## config.mk

```make
export PLATFORM = ihp-sg13g2
export DESIGN_NAME = ps2_keyboard_fifo
export DESIGN_NICKNAME = d
export VERILOG_FILES = /design/src/rtl/ps2_keyboard_fifo.sv
export SDC_FILE = /design/constraint.sdc
export NUM_CORES = 1
export LEC_CHECK = 0
export BUFFER_PORTS_ARGS = -buffer_cell sg13g2_buf_2
export CAP_MARGIN = 20
export CORE_AREA = 18 18 151 286
export DETAILED_ROUTE_END_ITERATION = 10
export DIE_AREA = 0 0 169 304
export PLACE_DENSITY = 0.72
export SLEW_MARGIN = 15
export SYNTH_ARGS = -nofsm -noshare
export SYNTH_HDL_FRONTEND = slang
export SYNTH_SLANG_ARGS = --single-unit
```

## constraint.sdc

```tcl
create_clock -name clock -period 2.8 [get_ports clock]
set_clock_uncertainty 0.15 [all_clocks]
set_input_delay 0.56 -clock clock [delete_from_list [all_inputs] [get_ports clock]]
set_output_delay 0.56 -clock clock [all_outputs]
set_load 0.02 [all_outputs]
```

## src/rtl/ps2_keyboard_fifo.sv

```systemverilog
// Memory-mapped PS/2 keyboard receiver with scancode FIFO, frame watchdog and sticky status flags.
// Optional odd-parity checking is enabled by defining KEYBOARD_PARITY_CHECK_EN.
module ps2_keyboard_fifo #(
   parameter logic [63:0] BASE_ADDR      = 64'h0000_0000_0000_F000,
   parameter int          FIFO_DEPTH     = 16,
   parameter int          SYNC_STAGES    = 2,
   parameter int          TIMEOUT_CYCLES = 50000
) (
   input  logic        clock,
   input  logic        reset,
   input  logic [63:0] address,
   input  logic [63:0] data_in,
   input  logic        read,
   input  logic        write,
   input  logic        PS2_clk,
   input  logic        PS2_data,
   output logic [63:0] data_out,
   output logic        data_drive,
   output logic        irq
);

   localparam int AW    = $clog2(FIFO_DEPTH);
   localparam int CNT_W = AW + 1;
   localparam int WD_W  = $clog2(TIMEOUT_CYCLES + 1);
   localparam logic [WD_W-1:0] WD_MAX      = WD_W'(TIMEOUT_CYCLES);
   localparam logic [63:0]     STATUS_ADDR = BASE_ADDR + 64'd8;

   typedef enum logic [1:0] {ST_IDLE, ST_RECV, ST_CHECK} state_t;
   state_t r_state, w_state_next;

   logic [SYNC_STAGES-1:0] r_clk_sync, r_data_sync;
   logic                   r_clk_prev;
   logic [3:0]             r_bit_cnt;
   logic [9:0]             r_shift;
   logic [WD_W-1:0]        r_wdog;
   logic [7:0]             r_mem [FIFO_DEPTH];
   logic [AW-1:0]          r_wr_ptr, r_rd_ptr;
   logic [CNT_W-1:0]       r_count;
   logic                   r_overflow, r_parity_err;

   logic w_fall, w_bit, w_par_ok, w_accept, w_par_err_set;
   logic w_empty, w_full, w_sel_data, w_sel_stat, w_pop, w_push, w_ovf_set;
   logic w_unused;

   assign w_fall = r_clk_prev & ~r_clk_sync[SYNC_STAGES-1];
   assign w_bit  = r_data_sync[SYNC_STAGES-1];

   always_ff @(posedge clock) begin
      if (reset) begin
         r_clk_sync  <= '1;
         r_data_sync <= '1;
         r_clk_prev  <= 1'b1;
      end else begin
         r_clk_sync  <= {r_clk_sync[SYNC_STAGES-2:0], PS2_clk};
         r_data_sync <= {r_data_sync[SYNC_STAGES-2:0], PS2_data};
         r_clk_prev  <= r_clk_sync[SYNC_STAGES-1];
      end
   end

   always_ff @(posedge clock) begin
      if (reset) r_state <= ST_IDLE;
      else       r_state <= w_state_next;
   end

   always_comb begin
      w_state_next = r_state;
      case (r_state)
         ST_IDLE:  if (w_fall && !w_bit) w_state_next = ST_RECV;
         ST_RECV: begin
            if (r_wdog == WD_MAX)                w_state_next = ST_IDLE;
            else if (w_fall && r_bit_cnt == 4'd10) w_state_next = ST_CHECK;
         end
         ST_CHECK: w_state_next = ST_IDLE;
         default:  w_state_next = ST_IDLE;
      endcase
   end

   // Bits shift in from the top so that after the stop bit r_shift = {stop, parity, scancode}.
   always_ff @(posedge clock) begin
      if (reset) begin
         r_bit_cnt <= 4'd0;
         r_shift   <= 10'd0;
         r_wdog    <= '0;
      end else begin
         case (r_state)
            ST_IDLE: begin
               r_wdog <= '0;
               if (w_fall && !w_bit) r_bit_cnt <= 4'd1;
            end
            ST_RECV: begin
               if (w_fall) begin
                  r_shift   <= {w_bit, r_shift[9:1]};
                  r_bit_cnt <= r_bit_cnt + 4'd1;
                  r_wdog    <= '0;
               end else begin
                  r_wdog <= r_wdog + WD_W'(1);
               end
            end
            default: begin
               r_bit_cnt <= 4'd0;
               r_wdog    <= '0;
            end
         endcase
      end
   end

   assign w_par_ok = ^r_shift[8:0];

`ifdef KEYBOARD_PARITY_CHECK_EN
   assign w_accept      = (r_state == ST_CHECK) && r_shift[9] && w_par_ok;
   assign w_par_err_set = (r_state == ST_CHECK) && !w_par_ok;
   assign w_unused      = ^{data_in[63:4], data_in[1:0]};
`else
   assign w_accept      = (r_state == ST_CHECK) && r_shift[9];
   assign w_par_err_set = 1'b0;
   assign w_unused      = ^{data_in[63:4], data_in[1:0], w_par_ok};
`endif

   assign w_empty    = (r_count == '0);
   assign w_full     = (r_count == CNT_W'(FIFO_DEPTH));
   assign w_sel_data = (address == BASE_ADDR);
   assign w_sel_stat = (address == STATUS_ADDR);
   assign w_pop      = read && w_sel_data && !w_empty;
   // A pop in the same cycle frees the slot, so a push into a full FIFO still lands.
   assign w_push     = w_accept && (!w_full || w_pop);
   assign w_ovf_set  = w_accept && w_full && !w_pop;

   always_ff @(posedge clock) begin
      if (w_push) r_mem[r_wr_ptr] <= r_shift[7:0];
   end

   always_ff @(posedge clock) begin
      if (reset) begin
         r_wr_ptr     <= '0;
         r_rd_ptr     <= '0;
         r_count      <= '0;
         r_overflow   <= 1'b0;
         r_parity_err <= 1'b0;
      end else begin
         if (w_push) r_wr_ptr <= r_wr_ptr + AW'(1);
         if (w_pop)  r_rd_ptr <= r_rd_ptr + AW'(1);
         case ({w_push, w_pop})
            2'b10:   r_count <= r_count + CNT_W'(1);
            2'b01:   r_count <= r_count - CNT_W'(1);
            default: r_count <= r_count;
         endcase
         if (w_ovf_set)                              r_overflow <= 1'b1;
         else if (write && w_sel_stat && data_in[2]) r_overflow <= 1'b0;
         if (w_par_err_set)                          r_parity_err <= 1'b1;
         else if (write && w_sel_stat && data_in[3]) r_parity_err <= 1'b0;
      end
   end

   always_comb begin
      data_out = 64'd0;
      if (read && w_sel_data && !w_empty)
         data_out = {55'd0, 1'b1, r_mem[r_rd_ptr]};
      else if (read && w_sel_stat)
         data_out = {48'd0, 8'(r_count), 4'd0, r_parity_err, r_overflow, w_full, !w_empty};
   end

   assign data_drive = read && (w_sel_data || w_sel_stat);
   assign irq        = !w_empty;

endmodule

```

==> results.tsv, run 1 <==
stage	metric	value	unit
cells_and_area	layout.nets	1199	
route	routed-via-count	5993	
logic_synthesis	yosysWarningCount	1	
critical_path	cp-end-kind	primary output	
logic_synthesis	syn_inst	758	
floorplan	fp-row-count	70	
sta	setup_tns	0	ns
power	power_density	308.2	nW/um^2
cts	clockRootBuffer	buf_8	
power	irDropWorstVdd	7.954	mV
global_routing	grt_max_degree	17	
sta	setup_viol	0	
cts	cts_buffer_depth	3	
critical_path	r2r_start	r_count[0]	
sta	slew_viol_final	0	
run_status	violations	max-fanout violations	
min_path	hold_depth	1	
cts	cts_inserted_buffers	49	
critical_path	reg2reg_slack	0.83	ns
floorplan	die_area	51380	um^2
cts	cts_tree	done	
route	post-route-drc-count	0	
cts	cts_resized	0	
logic_synthesis	netlist-cell-type-count	37	
critical_path	cp_slowest_stage_delay	0.40	ns
cts	postCtsSetupBuffers	0	
logic_synthesis	synth_ff_type	dfrbpq_1	
power	power_frac_clock	41.0	%
placed_design	gp_congestion	0.5068	
global_routing	grt_pass1_vias	6287	
global_routing	grtUsageTotal	7.900	%
cells_and_area	drive_above_1_share	15.02	%
floorplan	boundaryPins	200	
critical_path	r2r-end	r_mem[13][7]	
critical_path	reg2reg_depth	9	
global_routing	overflow	0	
power	p_sw	918.3	uW
min_path	min_to	r_clk_sync[1]	
global_routing	grt_pass1_wl	45550	um
route	wl	29810	um
critical_path	worst-path-max-fanout	8	
power	p_total	6.199	mW
logic_synthesis	syn_area	16640	um^2
route	vias_per_cell	5.590	
placed_design	hpwlAfterDp	22230	um
sta	tightestPinTransition	0.3626	ns
floorplan	tap_cells	0	
route	first_iter_violations	273	
cts	insertion_delay	0.37	ns
route	wl_per_cell	27.81	um
cts	path_clk_slew	0.03	ns
min_path	hp-class	flop to flop	
sta	fin_crit	2.629	ns
route	drtPass1Iterations	4	
cts	hold_buffers	0	
power	p_sw_share	14.81	%
power	p_int	5.280	mW
min_path	hold_start	r_clk_sync[0]	
floorplan	core_area	35050	um^2
global_routing	antenna_found_initial	0	
cells_and_area	area_delta_synth_final	20.84	%
critical_path	slowest_stage	dfrbpq_1	
flow_run	cap_violations	0	
sta	period_share	93.90	%
critical_path	cp.arrival	1.92	ns
sta	clock.fmax	0.3804	GHz
critical_path	start_kind	flop	
cts	cts.sinks	183	
sta	final-hold-violation-count	0	
critical_path	cp_data_required_time	2.09	ns
critical_path	critPathKind	flop to primary output	
floorplan	die_h	304	um
power	seqPwrFrac	57.2	%
sta	drv_fanout	1	
placed_design	numPortBuffers	85	
cells_and_area	diodes	0	
sta	slew_headroom	85.54	%
run_status	outcome	complete, but fails checks	
cts	htree_num_levels	5	
logic_synthesis	ys_seq_area_share	53.86	%
critical_path	worstPathCellList	buf_8 > buf_1 > mux4_1 > mux4_1 > and2_1 > buf_2	
logic_synthesis	synth-seq-cells	183	
floorplan	dieWidth	169	um
floorplan	initial_core_util	47.48	%
critical_path	cp_common_cell	mux4_1	
sta	rsz0062_at_grt	false	
sta	holdWs	0.1374	ns
logic_synthesis	avgSynthCellArea	21.96	um^2
power	p_leak	1051	nW
route	postRouteAntennaNets	0	
power	combPwrFrac	1.8	%
[final cells by class]
class                           instances  area [um^2]
Clock buffer                           49         1504
Clock inverter                          9        48.99
Fill cell                            1801        14940
Inverter                               11        59.88
Multi-Input combinational cell        441         6534
Sequential cell                       183         8965
Tie cell                              234         1698
Timing Repair Buffer                  145         1303
[per-stage QoR]
step / setup slack, ns / std cells / instance area, um^2 / utilization, %
after floorplan: 0.4590 / 990 / 18330 / -
after global placement: 0.1570 / 1014 / 18560 / 52.95
after detailed placement: 0.1699 / 1014 / 18560 / 52.95
after CTS: 0.1303 / 1072 / 20110 / 57.38
after global routing: 0.03523 / 1072 / 20110 / 57.38
final: 0.1709 / 1072 / 20110 / 57.38
[Yosys cell counts (4+ instances only)]
cell	n	area, um^2
or2_1	9	81.65
nor3_1	8	72.58
mux2_1	133	2413
inv_1	11	59.88
xnor2_1	14	203.2
nor2_1	50	362.9
and2_1	15	136.1
xor2_1	10	145.2
nor4_1	16	174.2
buf_4	11	159.7
buf_2	8	72.58
mux4_1	39	1486
a21o_1	4	50.80
or4_1	6	87.09
nand2b_1	6	54.43
buf_8	6	141.5
buf_1	96	696.7
nor2b_1	10	90.72
nand4_1	13	141.5
a21oi_1	22	199.6
nand2_1	38	275.8
and3_2	5	63.50
dfrbpq_1	183	8965
o21ai_1	9	81.65
nand3_1	15	136.1
[critical path, delay by kind of cell (launching register included)]
family | cells | cell delay, ns
muxes | 2 | 0.54
buffers and inverters | 3 | 0.51
and+or+nand+nor | 1 | 0.10
DFF | 1 | 0.40
[worst max-delay path by stage]
stage | slack (ns) | cells after the start | to | from
2_1_floorplan | 0.46 | 7 | data_out[1] | address[56]
3_3_place_gp | 0.16 | 8 | data_out[7] | address[8]
3_5_place_dp | 0.17 | 8 | data_out[7] | address[8]
4_1_cts | 0.13 | 6 | data_out[3] | flop
5_1_grt | 0.04 | 9 | data_out[12] | address[4]
6_report | 0.17 | 6 | data_out[3] | flop
[kinds of logic (layout without fill, tap and decap cells)]
| group | after synthesis | in the layout | synth area share (%) |
|---|---|---|---|
| AND/OR/NAND/NOR | 205 | 205 | 11.35 |
| flip-flops | 183 | 183 | 53.86 |
| multiplexers | 172 | 172 | 23.43 |
| buffers and inverters | 132 | 214 | 6.792 |
| AO/OA/AOI/OAI | 40 | 40 | 2.387 |
| XOR/XNOR | 24 | 24 | 2.093 |
| other | 2 | 234 | 0.08721 |
[routing by layer]
metal	track usage, %	wire length (um)	share of wire (%)	vias to the layer above
Metal2	21.53	17270	58	2695
Metal4	0.3307	610	2.0	2
Metal1	-	-	-	3202
Metal5	0	2	0.0067	-
Metal3	10.93	11930	40	94
[sequential cells by signal, indices dropped and copies added, names as in the netlist, named ones only]
register,flops
r_clk_prev,1
r_mem,128
r_clk_sync,2
r_rd_ptr,4
r_overflow,1
r_wdog,16
r_state,2
r_wr_ptr,4
r_bit_cnt,4
r_shift,10
r_data_sync,2
r_count,5
[power groups by stage]
stage                     clock network [mW]  registers (mW)  logic, mW
after floorplan                            0            3.57     0.0812
after global placement                     0            3.58      0.101
after detailed placement                   0            3.58      0.103
after CTS                               2.56            3.54      0.103
after global routing                    2.67            3.54      0.125
final                                   2.54            3.54      0.111
[cell usage in the layout, fill, tap and decap left out, drive strengths merged]
cell and n:
nand3 15, nand4 13, and2 15, or4 6, nor3 10, a22oi 2
xor2 10, mux2 133, nand2 38, nand3b 3, tielo 51, a21o 4
buf 194, nand2b 6, inv 20, and3 6, tiehi 183, nor4 19
a21oi 23, dfrbpq 183, a221oi 2, nor2b 10, and4 1, xnor2 14
nor2 51, or2 9, or3 3, o21ai 9, mux4 39
Note: power is estimated with default switching activity, not from simulation.
==> run 2, diff against run 1 <==
--- a/config.mk
+++ b/config.mk
@@ -8,6 +8,7 @@
 export BUFFER_PORTS_ARGS = -buffer_cell sg13g2_buf_2
 export CAP_MARGIN = 20
 export CORE_AREA = 18 18 151 286
+export CTS_BUF_LIST = sg13g2_buf_8
 export DETAILED_ROUTE_END_ITERATION = 10
 export DIE_AREA = 0 0 169 304
 export PLACE_DENSITY = 0.72
==> results.tsv, run 2 (synthesized netlist as in run 1, its figures left out) <==
stage	metric	value	unit	change
power	irDropWorstVdd	5.702	mV	was 7.954 mV
cts	cts_buffer_depth	3		unchanged
route	routed-via-count	6029		was 5993
cells_and_area	layout.nets	1199		unchanged
cts	postCtsSetupBuffers	0		unchanged
sta	setup_viol	0		unchanged
cts	htree_num_levels	5		unchanged
floorplan	core_area	35050	um^2	unchanged
route	vias_per_cell	5.624		was 5.590
run_status	outcome	complete, but fails checks		unchanged
route	postRouteAntennaNets	0		unchanged
cells_and_area	final_area	19760	um^2	was 20110 um^2
critical_path	reg2reg_depth	9		unchanged
cts	clockRootBuffer	buf_8		unchanged
sta	tightestPinTransition	0.3452	ns	was 0.3626 ns
route	wl	29590	um	was 29810 um
route	wl_per_cell	27.60	um	was 27.81 um
sta	rsz0062_at_grt	false		unchanged
floorplan	boundaryPins	200		unchanged
cells_and_area	final_cell_mix	dfrbpq_1 (183), tiehi (183), mux2_1 (133)		unchanged
route	first_iter_violations	232		was 273
sta	final-hold-violation-count	0		unchanged
cells_and_area	drive_above_1_share	15.02	%	unchanged
global_routing	antenna_found_initial	0		unchanged
min_path	min_to	r_clk_sync[1]		unchanged
critical_path	cp-end-kind	primary output		unchanged
cells_and_area	diodes	0		unchanged
critical_path	worst-path-max-fanout	8		unchanged
global_routing	grt_pass1_wl	45260	um	was 45550 um
route	dr_wl_metal4	922	um	was 610 um
critical_path	cp.arrival	1.90	ns	was 1.92 ns
global_routing	grt_max_degree	17		unchanged
route	post-route-drc-count	0		unchanged
floorplan	initial_core_util	47.48	%	unchanged
global_routing	overflow	0		unchanged
cts	cts_resized	0		unchanged
run_status	violations	max-fanout violations		unchanged
cells_and_area	n_fill_cell	1835		was 1801
min_path	hold_start	r_clk_sync[0]		unchanged
cts	cts_tree	done		unchanged
route	routed-wl-metal3	11940	um	was 11930 um
cts	insertion_delay	0.30	ns	was 0.37 ns
critical_path	start_kind	input port		was flop
floorplan	dieWidth	169	um	unchanged
cts	hold_buffers	0		unchanged
critical_path	r2r_start	r_count[0]		unchanged
cells_and_area	largest_reg_flops	128		unchanged
placed_design	hpwlAfterDp	22230	um	unchanged
critical_path	reg2reg_slack	0.90	ns	was 0.83 ns
power	power_density	288.7	nW/um^2	was 308.2 nW/um^2
critical_path	cp_data_required_time	2.09	ns	about the same
cells_and_area	largest_register	r_mem		unchanged
cells_and_area	postLayoutCoreUtil	56.38	%	was 57.38%
critical_path	r2r-end	r_mem[13][3]		was r_mem[13][7]
global_routing	grt_pass1_vias	6270		was 6287
min_path	hold_depth	1		unchanged
global_routing	grtUsageTotal	7.852	%	was 7.900%
floorplan	tap_cells	0		unchanged
placed_design	postPlaceCellArea	18560	um^2	unchanged
floorplan	die_area	51380	um^2	unchanged
route	drtPass1Iterations	4		unchanged
sta	drv_fanout	1		unchanged
sta	fin_crit	2.610	ns	was 2.629 ns
sta	slew_viol_final	0		unchanged
flow_run	cap_violations	0		unchanged
cts	cts_inserted_buffers	49		unchanged
sta	clock.fmax	0.3832	GHz	was 0.3804 GHz
placed_design	gp_congestion	0.5068		unchanged
sta	setup_tns	0	ns	unchanged
cells_and_area	reg_top3	r_mem (128), r_wdog (16), r_shift (10)		unchanged
floorplan	die_h	304	um	unchanged
cts	cts.sinks	183		unchanged
power	p_leak	1060	nW	was 1051 nW
sta	slew_headroom	86.23	%	was 85.54%
placed_design	numPortBuffers	85		unchanged
sta	period_share	93.20	%	was 93.90%
floorplan	fp-row-count	70		unchanged
min_path	hp-class	flop to flop		unchanged
route	metal2_length	16710	um	was 17270 um
cts	path_clk_slew	0.03	ns	about the same
cells_and_area	area_delta_synth_final	18.75	%	was 20.84%
critical_path	critPathKind	input port to primary output		was flop to primary output
==> run 2: worst max path at each step <==
| stage | slack, ns | cells past startpoint | end | startpoint |
|---|---|---|---|---|
| 2_1_floorplan | 0.46 | 7 | data_out[1] | address[56] |
| 3_3_place_gp | 0.16 | 8 | data_out[7] | address[8] |
| 3_5_place_dp | 0.17 | 8 | data_out[7] | address[8] |
| 4_1_cts | 0.16 | 8 | data_out[7] | address[8] |
| 5_1_grt | 0.04 | 9 | data_out[12] | address[4] |
| 6_report | 0.19 | 8 | data_out[7] | address[8] |
==> run 2: routing by layer <==
layer	track usage (%)	vias up	part of all wire (%)
Metal5	0	-	0.034
Metal4	0.1915	3	3.1
Metal3	10.95	104	40
Metal2	21.43	2722	56
Metal1	-	3200	-
==> run 2: area by class of cell <==
cell class / instances / area, um^2 / share of cell area, %
multi-input combinational: 441 / 6534 / 33.06
timing repair buffer: 145 / 1303 / 6.591
inverter: 11 / 59.88 / 0.3029
tie: 234 / 1698 / 8.593
clock buffer: 49 / 1156 / 5.848
sequential: 183 / 8965 / 45.36
clock inverter: 9 / 48.99 / 0.2479
==> run 2: metrics by stage <==
stage	power (mW)	worst slack, ns	cells	hold WS (ns)
finish	5.706	0.1904	1072	0.1374
floorplan	3.655	0.4590	990	0.1165
detailed placement	3.678	0.1699	1014	0.1309
global placement	3.676	0.1570	1014	0.1182
global route	5.851	0.03523	1072	0.1505
CTS	5.717	0.1600	1072	0.1428
==> run 2: worst max-delay path, stage by stage <==
cell and delay (ns):
buf_2 0.06, nor4_2 0.13, nand4_1 0.23, or3_1 0.24, nor4_1 0.21, buf_2 0.22
and2_1 0.14, buf_2 0.11
==> run 2: where the power goes <==
part           total (mW)  switching [mW]  internal (mW)
Combinational       0.111          0.0770         0.0339
Sequential           3.54         0.00266           3.54
Clock                2.05           0.759           1.29
Total                5.71           0.839           4.87
==> run 3, diff against run 2 <==
--- a/config.mk
+++ b/config.mk
@@ -7,12 +7,13 @@
 export LEC_CHECK = 0
 export BUFFER_PORTS_ARGS = -buffer_cell sg13g2_buf_2
 export CAP_MARGIN = 20
-export CORE_AREA = 18 18 151 286
+export CORE_AREA = 18 18 177 243
 export CTS_BUF_LIST = sg13g2_buf_8
 export DETAILED_ROUTE_END_ITERATION = 10
-export DIE_AREA = 0 0 169 304
+export DIE_AREA = 0 0 195 261
 export PLACE_DENSITY = 0.72
 export SLEW_MARGIN = 15
 export SYNTH_ARGS = -nofsm -noshare
 export SYNTH_HDL_FRONTEND = slang
 export SYNTH_SLANG_ARGS = --single-unit
+export TNS_END_PERCENT = 30
==> constraint.sdc (replaced) <==
create_clock -name clock -period 2.8 [get_ports clock]
set_clock_uncertainty 0.15 [all_clocks]
set_input_delay 0.42 -clock clock [delete_from_list [all_inputs] [get_ports clock]]
set_output_delay 0.42 -clock clock [all_outputs]
set_load 0.02 [all_outputs]
==> results.tsv, run 3 (synthesized netlist as in run 1, its figures left out) <==
stage	metric	value	unit	change
global_routing	grt_pass1_wl	44020	um	was 45260 um
cells_and_area	largest_reg_flops	128		unchanged
route	postRouteAntennaNets	0		unchanged
critical_path	reg2reg_slack	0.89	ns	was 0.90 ns
cts	cts_resized	0		unchanged
global_routing	antenna_found_initial	0		unchanged
critical_path	cp_num_buf_inv	3		unchanged
placed_design	numPortBuffers	85		unchanged
sta	period_share	85.80	%	was 93.20%
critical_path	critPathKind	input port to primary output		unchanged
min_path	hold_depth	2		was 1
floorplan	fp-row-count	59		was 70
cts	cts_buffer_depth	3		unchanged
floorplan	die_area	50900	um^2	was 51380 um^2
run_status	violations	max-fanout violations		unchanged
critical_path	cp_top_family	simple AND/OR/NAND/NOR gates		unchanged
power	p_leak	1092	nW	was 1060 nW
cells_and_area	final_area	19640	um^2	was 19760 um^2
global_routing	overflow	0		unchanged
flow_run	cap_violations	0		unchanged
critical_path	start_kind	input port		unchanged
cells_and_area	final_cell_mix	dfrbpq_1 (183), tiehi (183), mux2_1 (133)		unchanged
cts	postCtsSetupBuffers	0		unchanged
critical_path	cp-end-kind	primary output		unchanged
critical_path	reg2reg_depth	9		unchanged
cts	cts_tree	done		unchanged
sta	final-hold-violation-count	0		unchanged
cells_and_area	area_delta_synth_final	18.03	%	was 18.75%
critical_path	worst-path-max-fanout	6		was 8
route	post-route-drc-count	0		unchanged
floorplan	die_h	261	um	was 304 um
placed_design	hpwlAfterDp	21330	um	was 22230 um
critical_path	cp_slowest_stage_delay	0.27	ns	was 0.24 ns
critical_path	slowest_stage	buf_1		was or3_1
cells_and_area	drive_above_1_share	14.55	%	was 15.02%
route	routed-via-count	5817		was 6029
cts	hold_buffers	0		unchanged
global_routing	grtUsageTotal	7.502	%	was 7.852%
sta	clock.fmax	0.4163	GHz	was 0.3832 GHz
route	wl_per_cell	26.77	um	was 27.60 um
cells_and_area	diodes	0		unchanged
cts	htree_num_levels	5		unchanged
cells_and_area	n_fill_cell	1825		was 1835
critical_path	r2r_start	r_count[0]		unchanged
route	drtPass1Iterations	4		unchanged
floorplan	boundaryPins	200		unchanged
cts	insertion_delay	0.31	ns	was 0.30 ns
placed_design	gp_congestion	0.6170		was 0.5068
min_path	hp-class	input port to flop		was flop to flop
min_path	min_to	r_shift[9]		was r_clk_sync[1]
placed_design	postPlaceCellArea	18440	um^2	was 18560 um^2
floorplan	core_area	35330	um^2	was 35050 um^2
critical_path	cp.arrival	1.83	ns	was 1.90 ns
critical_path	crit_cells	8		unchanged
sta	drv_fanout	1		unchanged
cells_and_area	largest_register	r_mem		unchanged
sta	slew_headroom	84.43	%	was 86.23%
floorplan	tap_cells	0		unchanged
critical_path	worstPathCellList	buf_2 > nor4_1 > nand4_1 > or3_1 > nor4_1 > buf_1 > and2_1 > buf_2		was buf_2 > nor4_2 > nand4_1 > or3_1 > nor4_1 > buf_2 > and2_1 > buf_2
route	wl	28510	um	was 29590 um
global_routing	grt_max_degree	17		unchanged
floorplan	initial_core_util	47.11	%	was 47.48%
cells_and_area	layout.nets	1192		was 1199
power	irDropWorstVdd	6.716	mV	was 5.702 mV
sta	tightestPinTransition	0.3903	ns	was 0.3452 ns
global_routing	grt_pass1_vias	6272		was 6270
floorplan	dieWidth	195	um	was 169 um
critical_path	r2r-end	r_mem[14][1]		was r_mem[13][3]
cts	clockRootBuffer	buf_8		unchanged
sta	setup_viol	0		unchanged
sta	slew_viol_final	0		unchanged
cts	cts_inserted_buffers	49		unchanged
critical_path	cp_data_required_time	2.23	ns	was 2.09 ns
cts	cts.sinks	183		unchanged
cells_and_area	reg_top3	r_mem (128), r_wdog (16), r_shift (10)		unchanged
min_path	hold_start	reset		was r_clk_sync[0]
cts	path_clk_slew	0.03	ns	about the same
sta	setup_tns	0	ns	unchanged
sta	fin_crit	2.402	ns	was 2.610 ns
route	first_iter_violations	293		was 232
route	vias_per_cell	5.462		was 5.624
run_status	outcome	complete, but fails checks		unchanged
power	power_density	291.0	nW/um^2	was 288.7 nW/um^2
sta	rsz0062_at_grt	false		unchanged
## run 3: worst register-to-register path, stage by stage, from the launching register on
cell and delay [ns]:
dfrbpq_1 0.23, nor2_1 0.11, nand2b_1 0.09, nor2_1 0.12, and2_1 0.15, a21oi_2 0.14, buf_1 0.17, nand4_1 0.07
buf_1 0.33, mux2_1 0.24
## run 3: layer usage
| layer | track usage (%) | wire [um] | vias up |
|---|---|---|---|
| Metal5 | 0 | 0 | - |
| Metal4 | 0 | 544 | 0 |
| Metal3 | 11.58 | 12440 | 65 |
| Metal2 | 19.30 | 15530 | 2582 |
| Metal1 | - | - | 3170 |
## run 3: worst max path at each step
stage / from / endpoint / slack, ns
6_report: address[62] / data_out[7] / 0.40
5_1_grt: address[43] / data_out[7] / 0.21
4_1_cts: address[62] / data_out[7] / 0.35
3_5_place_dp: address[62] / r_mem[6][5] / 0.29
3_3_place_gp: address[56] / r_mem[6][6] / 0.34
2_1_floorplan: address[56] / data_out[1] / 0.74
## run 3: area by class of cell
cell class / count / area [um^2] / share of cell area [%]
Clock buffer: 49 / 1156 / 5.883
Clock inverter: 9 / 48.99 / 0.2494
Inverter: 11 / 59.88 / 0.3048
Multi-Input combinational cell: 441 / 6534 / 33.26
Sequential cell: 183 / 8965 / 45.64
Tie cell: 234 / 1698 / 8.645
Timing Repair Buffer: 138 / 1183 / 6.022
## run 3: power breakdown
part / internal [mW] / total [mW] / switching (mW)
clock network: 1.29 / 2.06 / 0.770
logic: 0.0339 / 0.111 / 0.0769
registers: 3.54 / 3.54 / 0.00266
## run 3: per-stage QoR
step	setup slack, ns	power (mW)	hold slack, ns	cells	util (%)
2_1_floorplan	0.7390	3.655	0.1165	990	-
3_3_place_gp	0.3356	3.676	0.1202	1007	52.20
3_5_place_dp	0.2921	3.678	0.1276	1007	52.20
4_1_cts	0.3514	5.724	0.1113	1065	55.61
5_1_grt	0.2055	5.852	0.1064	1065	55.61
6_report	0.3977	5.717	0.1262	1065	55.61
